## config.mk

```make
export PLATFORM = asap7
export DESIGN_NAME = alu_exec_unit_flat
export DESIGN_NICKNAME = d
export VERILOG_FILES = /design/src/rtl/alu_exec_if.sv /design/src/rtl/alu_exec_unit.sv /design/src/flat_wrapper.sv
export SDC_FILE = /design/constraint.sdc
export NUM_CORES = 1
export LEC_CHECK = 0
export BUFFER_PORTS_ARGS = -buffer_cell BUFx2_ASAP7_75t_R
export CORE_UTILIZATION = 25
export CORNER = TC
export DETAILED_ROUTE_END_ITERATION = 12
export PLACE_DENSITY_LB_ADDON = 0.08
export SLEW_MARGIN = 20
export SYNTH_ARGS = -nofsm -noshare
export SYNTH_HDL_FRONTEND = slang
export SYNTH_SLANG_ARGS = --single-unit
```

## constraint.sdc

```tcl
# times in ps, capacitances in fF
create_clock -name clk -period 1090 [get_ports clk]
set_clock_uncertainty 10 [all_clocks]
set_input_delay 109 -clock clk [delete_from_list [all_inputs] [get_ports clk]]
set_output_delay 109 -clock clk [all_outputs]
set_load 10 [all_outputs]
```

## src/rtl/alu_exec_if.sv

```systemverilog
// Interface: alu_exec_if
// Bundles the execute-stage inputs (decoded control, operands, PC) and the
// registered EX/MEM outputs of alu_exec_unit.
//   master : drives en/in_valid/alu_op/funct/shamt/a/b/pc/imm_ext, observes results
//   slave  : the execute unit itself (consumes inputs, drives registered outputs)
interface alu_exec_if #(
    parameter int unsigned WIDTH = 32
);
    // Inputs to the execute stage
    logic             en;
    logic             in_valid;
    logic [1:0]       alu_op;
    logic [5:0]       funct;
    logic [4:0]       shamt;
    logic [WIDTH-1:0] a;
    logic [WIDTH-1:0] b;
    logic [WIDTH-1:0] pc;
    logic [WIDTH-1:0] imm_ext;

    // Registered outputs (EX/MEM boundary)
    logic             out_valid;
    logic [3:0]       alu_ctrl;
    logic             jr;
    logic [WIDTH-1:0] result;
    logic             zero;
    logic             overflow;
    logic [WIDTH-1:0] pc_plus_4;
    logic [WIDTH-1:0] branch_target;

    modport master (
        output en, in_valid, alu_op, funct, shamt, a, b, pc, imm_ext,
        input  out_valid, alu_ctrl, jr, result, zero, overflow, pc_plus_4, branch_target
    );

    modport slave (
        input  en, in_valid, alu_op, funct, shamt, a, b, pc, imm_ext,
        output out_valid, alu_ctrl, jr, result, zero, overflow, pc_plus_4, branch_target
    );
endinterface

```

## src/rtl/alu_exec_unit.sv

```systemverilog
// Module: alu_exec_unit
// Execute stage of the MIPS pipeline: ALU-control decode, 32-bit ALU and the
// PC+4 / branch-target adders. Every output is registered (1-cycle latency).
// Ports:
//   clk    : rising-edge clock
//   rst_n  : asynchronous active-low reset, clears all outputs
//   bus    : alu_exec_if.slave
//            in : en (0 = stall/hold), in_valid, alu_op, funct, shamt, a, b, pc, imm_ext
//            out: out_valid, alu_ctrl, jr, result, zero, overflow, pc_plus_4, branch_target
module alu_exec_unit #(
    parameter int unsigned WIDTH = 32
) (
    input  logic       clk,
    input  logic       rst_n,
    alu_exec_if.slave  bus
);

    typedef enum logic [3:0] {
        AluAnd  = 4'b0000,
        AluOr   = 4'b0001,
        AluAdd  = 4'b0010,
        AluXor  = 4'b0011,
        AluSub  = 4'b0110,
        AluSlt  = 4'b0111,
        AluSll  = 4'b1000,
        AluSrl  = 4'b1001,
        AluSra  = 4'b1010,
        AluSltu = 4'b1011,
        AluNor  = 4'b1100
    } alu_ctrl_e;

    // ------------------------------------------------------------------
    // ALU control decode
    // ------------------------------------------------------------------
    alu_ctrl_e ctrl_d;
    logic      jr_d;
    logic      ovf_en; // only signed add/sub report overflow

    always_comb begin
        ctrl_d = AluAdd;
        jr_d   = 1'b0;
        ovf_en = 1'b0;
        unique case (bus.alu_op)
            2'b00: begin
                ctrl_d = AluAdd;
                ovf_en = 1'b1;
            end
            2'b01: begin
                ctrl_d = AluSub;
                ovf_en = 1'b1;
            end
            2'b11: ctrl_d = AluOr;
            2'b10: begin
                case (bus.funct)
                    6'h20: begin
                        ctrl_d = AluAdd;
                        ovf_en = 1'b1;
                    end
                    6'h21: ctrl_d = AluAdd;
                    6'h22: begin
                        ctrl_d = AluSub;
                        ovf_en = 1'b1;
                    end
                    6'h23: ctrl_d = AluSub;
                    6'h24: ctrl_d = AluAnd;
                    6'h25: ctrl_d = AluOr;
                    6'h26: ctrl_d = AluXor;
                    6'h27: ctrl_d = AluNor;
                    6'h2A: ctrl_d = AluSlt;
                    6'h2B: ctrl_d = AluSltu;
                    6'h00: ctrl_d = AluSll;
                    6'h02: ctrl_d = AluSrl;
                    6'h03: ctrl_d = AluSra;
                    6'h08: begin
                        ctrl_d = AluAdd;
                        jr_d   = 1'b1;
                    end
                    default: ctrl_d = AluAdd;
                endcase
            end
            default: ctrl_d = AluAdd;
        endcase
    end

    // ------------------------------------------------------------------
    // ALU datapath
    // ------------------------------------------------------------------
    logic [WIDTH-1:0] sum;
    logic [WIDTH-1:0] diff;
    logic [WIDTH-1:0] result_d;
    logic             overflow_d;
    logic             sign_a;
    logic             sign_b;

    assign sum    = bus.a + bus.b;
    assign diff   = bus.a - bus.b;
    assign sign_a = bus.a[WIDTH-1];
    assign sign_b = bus.b[WIDTH-1];

    always_comb begin
        result_d = '0;
        unique case (ctrl_d)
            AluAnd:  result_d = bus.a & bus.b;
            AluOr:   result_d = bus.a | bus.b;
            AluAdd:  result_d = sum;
            AluXor:  result_d = bus.a ^ bus.b;
            AluSub:  result_d = diff;
            AluSlt:  result_d = {{(WIDTH-1){1'b0}}, $signed(bus.a) < $signed(bus.b)};
            AluSltu: result_d = {{(WIDTH-1){1'b0}}, bus.a < bus.b};
            // Shifts act on b by shamt; a is ignored.
            AluSll:  result_d = bus.b << bus.shamt;
            AluSrl:  result_d = bus.b >> bus.shamt;
            AluSra:  result_d = $unsigned($signed(bus.b) >>> bus.shamt);
            AluNor:  result_d = ~(bus.a | bus.b);
            default: result_d = '0;
        endcase
    end

    always_comb begin
        overflow_d = 1'b0;
        if (ovf_en) begin
            if (ctrl_d == AluAdd) begin
                overflow_d = (sign_a == sign_b) && (sum[WIDTH-1] != sign_a);
            end else if (ctrl_d == AluSub) begin
                overflow_d = (sign_a != sign_b) && (diff[WIDTH-1] != sign_a);
            end
        end
    end

    // ------------------------------------------------------------------
    // PC adders
    // ------------------------------------------------------------------
    logic [WIDTH-1:0] pc_plus_4_d;
    logic [WIDTH-1:0] branch_target_d;

    assign pc_plus_4_d     = bus.pc + WIDTH'(4);
    // Word offset to byte offset; wraps modulo 2^WIDTH for negative offsets.
    assign branch_target_d = pc_plus_4_d + {bus.imm_ext[WIDTH-3:0], 2'b00};

    // ------------------------------------------------------------------
    // EX/MEM output registers
    // ------------------------------------------------------------------
    logic             out_valid_q;
    logic [3:0]       alu_ctrl_q;
    logic             jr_q;
    logic [WIDTH-1:0] result_q;
    logic             zero_q;
    logic             overflow_q;
    logic [WIDTH-1:0] pc_plus_4_q;
    logic [WIDTH-1:0] branch_target_q;

    always_ff @(posedge clk or negedge rst_n) begin
        if (!rst_n) begin
            out_valid_q     <= 1'b0;
            alu_ctrl_q      <= 4'b0000;
            jr_q            <= 1'b0;
            result_q        <= '0;
            zero_q          <= 1'b0;
            overflow_q      <= 1'b0;
            pc_plus_4_q     <= '0;
            branch_target_q <= '0;
        end else if (bus.en) begin
            out_valid_q     <= bus.in_valid;
            alu_ctrl_q      <= ctrl_d;
            jr_q            <= jr_d;
            result_q        <= result_d;
            zero_q          <= (result_d == '0);
            overflow_q      <= overflow_d;
            pc_plus_4_q     <= pc_plus_4_d;
            branch_target_q <= branch_target_d;
        end
    end

    assign bus.out_valid     = out_valid_q;
    assign bus.alu_ctrl      = alu_ctrl_q;
    assign bus.jr            = jr_q;
    assign bus.result        = result_q;
    assign bus.zero          = zero_q;
    assign bus.overflow      = overflow_q;
    assign bus.pc_plus_4     = pc_plus_4_q;
    assign bus.branch_target = branch_target_q;

endmodule

```

## src/flat_wrapper.sv

```systemverilog
// flat-port wrapper written by rule: the top's interface ports become plain ports
module alu_exec_unit_flat 
#(
    parameter int unsigned WIDTH = 32
)
  (clk, rst_n, bus_en, bus_in_valid, bus_alu_op, bus_funct, bus_shamt, bus_a, bus_b, bus_pc, bus_imm_ext, bus_out_valid, bus_alu_ctrl, bus_jr, bus_result, bus_zero, bus_overflow, bus_pc_plus_4, bus_branch_target);
  alu_exec_if #(.WIDTH(WIDTH)) bus_i ();
  input  logic clk;
  input  logic rst_n;
  input wire logic [$bits(bus_i.en)-1:0] bus_en;
  input wire logic [$bits(bus_i.in_valid)-1:0] bus_in_valid;
  input wire logic [$bits(bus_i.alu_op)-1:0] bus_alu_op;
  input wire logic [$bits(bus_i.funct)-1:0] bus_funct;
  input wire logic [$bits(bus_i.shamt)-1:0] bus_shamt;
  input wire logic [$bits(bus_i.a)-1:0] bus_a;
  input wire logic [$bits(bus_i.b)-1:0] bus_b;
  input wire logic [$bits(bus_i.pc)-1:0] bus_pc;
  input wire logic [$bits(bus_i.imm_ext)-1:0] bus_imm_ext;
  output wire logic [$bits(bus_i.out_valid)-1:0] bus_out_valid;
  output wire logic [$bits(bus_i.alu_ctrl)-1:0] bus_alu_ctrl;
  output wire logic [$bits(bus_i.jr)-1:0] bus_jr;
  output wire logic [$bits(bus_i.result)-1:0] bus_result;
  output wire logic [$bits(bus_i.zero)-1:0] bus_zero;
  output wire logic [$bits(bus_i.overflow)-1:0] bus_overflow;
  output wire logic [$bits(bus_i.pc_plus_4)-1:0] bus_pc_plus_4;
  output wire logic [$bits(bus_i.branch_target)-1:0] bus_branch_target;
  assign bus_i.en = bus_en;
  assign bus_i.in_valid = bus_in_valid;
  assign bus_i.alu_op = bus_alu_op;
  assign bus_i.funct = bus_funct;
  assign bus_i.shamt = bus_shamt;
  assign bus_i.a = bus_a;
  assign bus_i.b = bus_b;
  assign bus_i.pc = bus_pc;
  assign bus_i.imm_ext = bus_imm_ext;
  assign bus_out_valid = bus_i.out_valid;
  assign bus_alu_ctrl = bus_i.alu_ctrl;
  assign bus_jr = bus_i.jr;
  assign bus_result = bus_i.result;
  assign bus_zero = bus_i.zero;
  assign bus_overflow = bus_i.overflow;
  assign bus_pc_plus_4 = bus_i.pc_plus_4;
  assign bus_branch_target = bus_i.branch_target;
  alu_exec_unit #(.WIDTH(WIDTH)) u_core (.clk(clk), .rst_n(rst_n), .bus(bus_i));
endmodule
```

==> results of run 1 <==
report_power, final:
group / switching, mW / total (mW) / internal, mW
logic: 0.241 / 0.410 / 0.169
registers: 0.00797 / 0.125 / 0.117
clock network: 0.0501 / 0.0838 / 0.0337
critical path, delay by kind of cell:
family	cells	cell delay (ps)
simple gates	8	298
compound gates	4	155
buf+inv	3	170
path summary, 6_finish.rpt:
kind                                              startpoint                      endpoint  slack (ps)  cells past startpoint
worst max-delay path                            bus_shamt[1]               u_core.bus.zero         361                     15
worst min-delay path                                   rst_n         u_core.bus.result[30]          46                      1
worst max register to register  u_core.bus.branch_target[21]  u_core.bus.branch_target[21]         955                      2
worst min register to register      u_core.bus.pc_plus_4[15]      u_core.bus.pc_plus_4[15]          47                      1
max in group asynchronous                              rst_n           u_core.bus.overflow         867                      2
min in group clk                    u_core.bus.pc_plus_4[15]      u_core.bus.pc_plus_4[15]          47                      1
routing by layer:
layer | GRT usage (%) | share of wire (%) | up-vias
M1 | - | - | 8657
M2 | 25.0 | 44 | 13905
M3 | 18.8 | 45 | 1342
M4 | 2.46 | 7.7 | 217
M5 | 2.10 | 3.4 | 2
M6 | 0 | 0 | 0
M7 | 0 | 0 | -
state kept, by name, summed over array words and instances (netlist names):
register                  flops
u_core.bus.jr                 1
u_core.bus.overflow           1
u_core.bus.result            32
u_core.bus.zero               1
u_core.bus.branch_target     32
u_core.bus.out_valid          1
u_core.bus.alu_ctrl           4
u_core.bus.pc_plus_4         30
layout by cell type (no fill, tap or decap), types with 10 or more instances in the layout:
master / count
AO22x1: 10
AND2x2: 157
AOI21x1: 34
INVx1: 215
BUFx2: 243
XNOR2x2: 120
AO32x1: 24
NAND2x1: 174
AO21x1: 222
OAI21x1: 26
AO221x1: 21
NOR2x1: 73
DFFASRHQNx1: 102
OA21x2: 195
OR2x2: 66
TIEHIx1: 102
NAND3x1: 10
MAJx2: 95
OA22x2: 19
AOI211x1: 11
AND4x1: 35
AND5x1: 18
OA33x2: 13
OR3x1: 116
AO31x2: 10
OA211x2: 154
AND3x1: 76
XOR2x2: 57
OR4x1: 22
BUFx3: 12
AOI22x1: 12
layout make-up:
type	count	area [sq um]
well taps	301	8.78
inverters	219	9.67
flip-flops and latches	102	38.7
tie cells	102	4.46
multi-input cells	1846	204
clock inverters	7	1.49
fillers	5258	769
repair buffers	263	20.9
clock buffers	9	1.57
cells by family (layout without fill, tap and decap cells):
logic type / Yosys count / in the layout / synth area share [%]
AO/OA/AOI/OAI: 801 / 801 / 34.2
XOR/XNOR: 181 / 181 / 10.9
adder cells (fa/ha/maj): 100 / 100 / 5.04
buffers and inverters: 414 / 498 / 9.23
flip-flops: 102 / 102 / 14.4
other: 1 / 102 / 0.0163
AND/OR/NAND/NOR: 764 / 764 / 26.2
per-stage QoR:
step	worst slack [ps]	instances	util, %	hold WS (ps)
5_1_grt	349	2849	27.4	47.3
3_3_place_gp	310	2829	26.9	47.3
2_1_floorplan	450	2464	-	44.8
4_1_cts	387	2845	27.2	46.6
6_report	361	2849	27.4	46.2
3_5_place_dp	306	2829	26.9	47.4
==> flow_metrics.tcl, run 1 <==
set metrics [dict create \
    max_stage_delay_ps 96 \
    die_x_um 34.7 \
    worst_pin_slew_ps 246 \
    clock-sinks 102 \
    drv_cap 0 \
    fin_crit_ps 729 \
    critical_path_required_ps 1123 \
    finalWeightedCongestion 0.625 \
    p_leak_nw 214 \
    power.density_nw_per_um2 2140 \
    drive_gt1_share_pct 47.5 \
    async_reset_ff_share_pct 100 \
    arrival_ps 762 \
    root_buffer "BUFx8" \
    yosys_warnings 1 \
    m4_length_um 792 \
    die_h_um 34.7 \
    drc 0 \
    cp_max_fo 69 \
    gr-total-overflow 0 \
    setup_violations 0 \
    seq_area_frac_synth_pct 14.4 \
    worst-setup-path-type "in2reg" \
    wl_m3_um 4650 \
    start_util_pct 25.3 \
    cts_setup_buffers 0 \
    clk_transition_reported_paths_ps 21 \
    slew_viol_final 0 \
    fin_area_sq_um 290 \
    grt_start_max_net_pins 135 \
    power_uw 619 \
    first_global_vias 20841 \
    cts_buffer_depth 2 \
    rows 120 \
    irDropWorstVdd_mv 0.836 \
    cp_common_cell "AND4x1" \
    rsz0062_at_grt "no" \
    die_area_sq_um 1210 \
    cts_tree "built" \
    hold_viol_final 0 \
    netlist_area_sq_um 268 \
    worstSetupStartpointType "primary input" \
    slew_headroom_pct 23.1 \
    cts_resized 0 \
    place_area_sq_um 285 \
    htreeDepth 3 \
    antenna_cells 0 \
    first_pass_iters 4 \
    synth.distinct_cells 55 \
    synthTopCellsByCount "AO21x1 (222), INVx1 (217), OA21x2 (195)" \
    setup_tns_ps 0 \
    vias 24123 \
    syn_inst 2363 \
    status "finished clean" \
    cp_slowest_cell "BUFx2" \
    area_delta_synth_final_pct 8.26 \
    path_cells "BUFx2, INVx1, BUFx6f, OA211x2, AOI21x1, AO21x1, OR4x1, AND5x1, AND4x1, AND4x1, AND4x1, AND5x2, AND3x1, AND5x1, AO32x2" \
    grt_pass1_wl_um 14200 \
    wl_per_cell_um 3.62 \
    max_freq_mhz 1370 \
    cp-end-kind "register" \
    dr.first_iter.drc_count 568 \
    io_buffers 246 \
    synth.largest_area_cell "DFFASRHQNx1" \
    cts_buffers 9 \
    core_area_sq_um 1060 \
    period_share_pct 66.9 \
    postCtsHoldBufs 0 \
    hp-class "in2async" \
    synthTopCellsByArea "DFFASRHQNx1 (14%), OA21x2 (7.4%), AO21x1 (7.3%)" \
    grt_usage_pct 9.90 \
    place_hpwl_um 8290 \
    io_pins 249 \
    synth_most_common_cell "AO21x1" \
    viasPerCell 8.47 \
    drtAntennaViolNets 0 \
    synth_ff_type "DFFASRHQNx1" \
    syn_avg_cell_area_sq_um 0.113 \
    clock_latency_ps 64 \
    ys_ff_latch 102 \
    wirelength_um 10300 \
    synth_top_area_share_pct 14.4 \
    wl_m2_um 4510 \
    fin_nets 2693 \
]
No activity file was read; power rests on OpenSTA's default activity.
==> run 2: changes to the inputs <==
clock period = 630 ps   (was 1090 ps; I/O delays follow)
==> run 2 against run 1 <==
  * Via count increased by 2.2%
  * Setup slack got worse by 290 ps
  * Die area unchanged
  * Critical path depth unchanged
  * Clock power increased by 66%
  * Sequential share of layout area decreased by 0.37 points
  * Utilization increased by 0.77 points
  * Critical endpoint unchanged
==> flow_metrics.tcl, run 2 (synthesized netlist as in run 1, its figures left out) <==
set metrics [dict create \
    clock_latency_ps 65 \
    htreeDepth 3 \
    max_freq_mhz 1800 \
    cp-end-kind "register" \
    pwr-share-seq_pct 20.0 \
    die_h_um 34.7 \
    root_buffer "BUFx8" \
    worst_pin_slew_ps 179 \
    grt_usage_pct 10.1 \
    m4_length_um 800 \
    fill_cells 5290 \
    io_pins 249 \
    fin_crit_ps 555 \
    grt_pass1_wl_um 14400 \
    clock-sinks 102 \
    antenna_cells 0 \
    cp_max_fo 11 \
    p_clk_share_pct 12.9 \
    drtAntennaViolNets 0 \
    multi_input_area_sq_um 204 \
    core_area_sq_um 1060 \
    area_delta_synth_final_pct 11.3 \
    power.density_nw_per_um2 3630 \
    period_share_pct 88.1 \
    start_util_pct 25.3 \
    arrival_ps 587 \
    drc 0 \
    rows 120 \
    wl_m2_um 4630 \
    wl_m3_um 4730 \
    dr.first_iter.drc_count 582 \
    hp-class "in2async" \
    first_pass_iters 4 \
    p_leak_nw 227 \
    critical_path_required_ps 662 \
    status "finished clean" \
    mostFrequentLayoutCell "BUFx2" \
    grt_start_max_net_pins 103 \
    setup_violations 0 \
    die_area_sq_um 1210 \
    setup_tns_ps 0 \
    holdWs_ps 11.8 \
    rsz0062_at_grt "no" \
    finalWeightedCongestion 0.645 \
    wirelength_um 10600 \
    io_buffers 246 \
    p_int_uw 561 \
    wl_per_cell_um 3.59 \
    cts_setup_buffers 0 \
    cts_resized 0 \
    clk_transition_reported_paths_ps 21 \
    fin_nets 2788 \
    slew_headroom_pct 43.9 \
    cts_buffers 9 \
    worstSetupStartpointType "primary input" \
    die_x_um 34.7 \
    irDropWorstVdd_mv 2.26 \
    final_cell_mix "BUFx2 (243), AO21x1 (222), INVx1 (215)" \
    ff_latch_area_sq_um 38.7 \
    vias 24650 \
    slew_viol_final 0 \
    postCtsHoldBufs 0 \
    switching_share_pct 48.0 \
    place_hpwl_um 8720 \
    drv_cap 0 \
    p_sw_uw 519 \
    cts_buffer_depth 2 \
    first_global_vias 21192 \
    viasPerCell 8.37 \
    worst-setup-path-type "in2reg" \
    cts_tree "built" \
    combPwrFrac_pct 67.0 \
    gr-total-overflow 0 \
    hold_viol_final 0 \
    drive_gt1_share_pct 49.4 \
]
run 2: cell count changes in the layout (fill, tap and decap cells not counted), sizes merged:
cell     previous run  this run
INV               223       225
BUF               272       367
CKINVDC             3         1
run 2: worst max-delay path: stages:
cell,delay (ps)
BUFx2,31
NAND2x1,25
AO21x1,24
AO21x1,29
AO221x1,59
BUFx3,43
AO21x1,21
AO21x1,26
OA22x2,27
AND4x1,47
AND5x2,45
AND5x2,42
AND3x1,27
AND5x1,40
AO32x2,28
run 2: path summary, 6_finish.rpt:
| path | from | end | slack, ps | depth (start not counted) |
|---|---|---|---|---|
| hold / removal | rst_n | u_core.bus.result[21] | 12 | 1 |
| setup reg to reg | u_core.bus.branch_target[21] | u_core.bus.branch_target[21] | 486 | 2 |
| setup / recovery | bus_funct[5] | u_core.bus.zero | 75 | 15 |
| min in group clk | bus_funct[1] | u_core.bus.jr | 18 | 3 |
| hold reg to reg | u_core.bus.pc_plus_4[15] | u_core.bus.pc_plus_4[15] | 46 | 1 |
| max in group asynchronous | rst_n | u_core.bus.branch_target[3] | 467 | 2 |
run 2: per-layer routing:
layer / track usage (%) / share of wire [%]
M7: 0.130 / 0.15
M6: 0.0923 / 0.085
M5: 2.38 / 3.5
M4: 2.31 / 7.6
M3: 18.8 / 45
M2: 25.7 / 44
run 2: power groups by stage:
stage | registers [mW] | clock network (mW) | logic (mW)
CTS | 0.217 | 0.146 | 0.726
global route | 0.218 | 0.152 | 0.752
floorplan | 0.220 | 0 | 0.580
global placement | 0.221 | 0 | 0.724
finish | 0.217 | 0.139 | 0.724
detailed placement | 0.222 | 0 | 0.724
run 2: through the flow:
stage	utilization (%)	instance area, sq um	setup slack, ps	power, mW	instances
floorplan	-	272	35.9	0.799	2464
global placement	27.9	295	13.9	0.946	2927
detailed placement	27.9	295	8.21	0.945	2927
CTS	28.1	297	84.9	1.09	2943
global route	28.1	298	69.5	1.12	2944
finish	28.1	298	75.2	1.08	2944
run 2: area by class of cell:
class                           count  area share (%)
Clock inverter                      7           0.323
Sequential cell                   102            13.0
Multi-Input combinational cell   1846            68.5
Tap cell                          301            2.95
Timing Repair Buffer              358            9.93
Inverter                          219            3.24
Clock buffer                        9           0.529
Tie cell                          102            1.50
==> run 3: changes to the inputs <==
CTS_BUF_LIST = BUFx4_ASAP7_75t_R   (was default)
SLEW_MARGIN = default   (was 20)
==> run 3 against run 2 <==
  * The run now ends with max-slew violations unresolved
  * Largest cell class unchanged
  * Combinational power barely moved
  * Register-to-register slack barely moved
  * Final cell count rose by 0.20%
  * Critical endpoint unchanged
  * Final area fell by 0.20%
  * Die area did not move
  * Sequential cell count did not move
==> flow_metrics.tcl, run 3 (synthesized netlist as in run 1, its figures left out) <==
set metrics [dict create \
    status "finished with violations" \
    violations "max-slew violations" \
    die_area_sq_um 1210 \
    cp-end-kind "register" \
    hp-class "in2async" \
    first_global_vias 21242 \
    worst_pin_slew_ps 339 \
    fill_cells 5291 \
    cts_buffer_depth 2 \
    worst-setup-path-type "in2reg" \
    grt_usage_pct 10.1 \
    fin_nets 2794 \
    reg2reg_slack_ps 485 \
    wirelength_um 10500 \
    arrival_ps 595 \
    cts_setup_buffers 0 \
    drive_gt1_share_pct 49.5 \
    timing.rr.start "u_core.bus.branch_target[21]" \
    final_cell_count_no_fill 2950 \
    drc 0 \
    io_pins 249 \
    mostFrequentLayoutCell "BUFx2" \
    drv_cap 0 \
    cp_max_fo 13 \
    first_pass_iters 5 \
    die_x_um 34.7 \
    fin_crit_ps 550 \
    cts_resized 0 \
    postCtsHoldBufs 6 \
    die_h_um 34.7 \
    wl_per_cell_um 3.57 \
    worstSetupStartpointType "primary input" \
    irDropWorstVdd_mv 2.25 \
    vias 24668 \
    drtAntennaViolNets 0 \
    viasPerCell 8.36 \
    start_util_pct 25.3 \
    placed_cells 2927 \
    finalWeightedCongestion 0.645 \
    root_buffer "BUFx4" \
    setup_tns_ps 0 \
    setup_violations 0 \
    gr-total-overflow 0 \
    critical_path_required_ps 675 \
    place_hpwl_um 8720 \
    p_leak_nw 226 \
    clk_transition_reported_paths_ps 33 \
    grt_start_max_net_pins 103 \
    rsz0062_at_grt "no" \
    cts_tree "built" \
    rows 120 \
    cts_buffers 9 \
    area_delta_synth_final_pct 11.1 \
    slew_viol_final 25 \
    reg2reg_depth 2 \
    max_freq_mhz 1820 \
    slew_headroom_pct -6.02 \
    antenna_cells 0 \
    dr.first_iter.drc_count 626 \
    core_area_sq_um 1060 \
    io_buffers 246 \
    final_cell_mix "BUFx2 (250), AO21x1 (222), INVx1 (215)" \
    period_share_pct 87.3 \
    hold_viol_final 0 \
    clock-sinks 102 \
    clock_latency_ps 78 \
    power.density_nw_per_um2 3540 \
    htreeDepth 3 \
    power_mw 1.05 \
    reg2reg_to "u_core.bus.branch_target[21]" \
    grt_pass1_wl_um 14400 \
]
## run 3: how the worst max path moves through the flow
stage                       start               to  slack (ps)  cells after the start
finish              bus_alu_op[1]  u_core.bus.zero          80                     15
global route        bus_alu_op[1]  u_core.bus.zero          82                     15
global placement     bus_funct[5]  u_core.bus.zero          14                     15
floorplan                bus_b[0]  u_core.bus.zero          36                     17
CTS                  bus_funct[1]  u_core.bus.zero          99                     16
detailed placement   bus_funct[5]  u_core.bus.zero           8                     15
## run 3: layout make-up
class | instances | area (sq um) | area share, %
multi-input cells | 1846 | 204 | 68.7
flip-flops and latches | 102 | 38.7 | 13.0
repair buffers | 364 | 29.7 | 9.98
inverters | 219 | 9.67 | 3.25
well taps | 301 | 8.78 | 2.95
tie cells | 102 | 4.46 | 1.50
clock inverters | 7 | 0.962 | 0.324
clock buffers | 9 | 0.919 | 0.309
## run 3: stage by stage
stage	cell area (sq um)	util [%]	worst slack [ps]	hold slack, ps
finish	297	28.1	80.2	12.3
global route	297	28.1	82.0	4.57
global placement	295	27.9	13.9	47.1
floorplan	272	-	35.9	31.8
detailed placement	295	27.9	8.21	47.5
CTS	297	28.1	99.1	0.812
## run 3: power breakdown
part           switching, mW  internal, mW  leakage [nW]
clock                 0.0806        0.0339          2.10
combinational          0.422         0.302           205
sequential            0.0140         0.202          18.7
## run 3: critical path: stages
cell      delay (ps)
BUFx2             16
BUFx2             26
INVx1             30
OR3x1             26
AO21x1            31
OR2x2             32
BUFx3             33
NOR2x1            57
OA211x2           65
OR4x1             46
AOI221x1          28
AND4x1            36
AND3x1            26
AND5x1            40
AO32x2            28
## run 3: metal layers
| layer | up-vias | global-route usage [%] | routed length [um] |
|---|---|---|---|
| M2 | 14173 | 25.7 | 4600 |
| M5 | 8 | 2.38 | 371 |
| M6 | 8 | 0.0923 | 11 |
| M1 | 8858 | - | - |
| M7 | - | 0.130 | 18 |
| M3 | 1418 | 18.8 | 4710 |
| M4 | 203 | 2.33 | 832 |
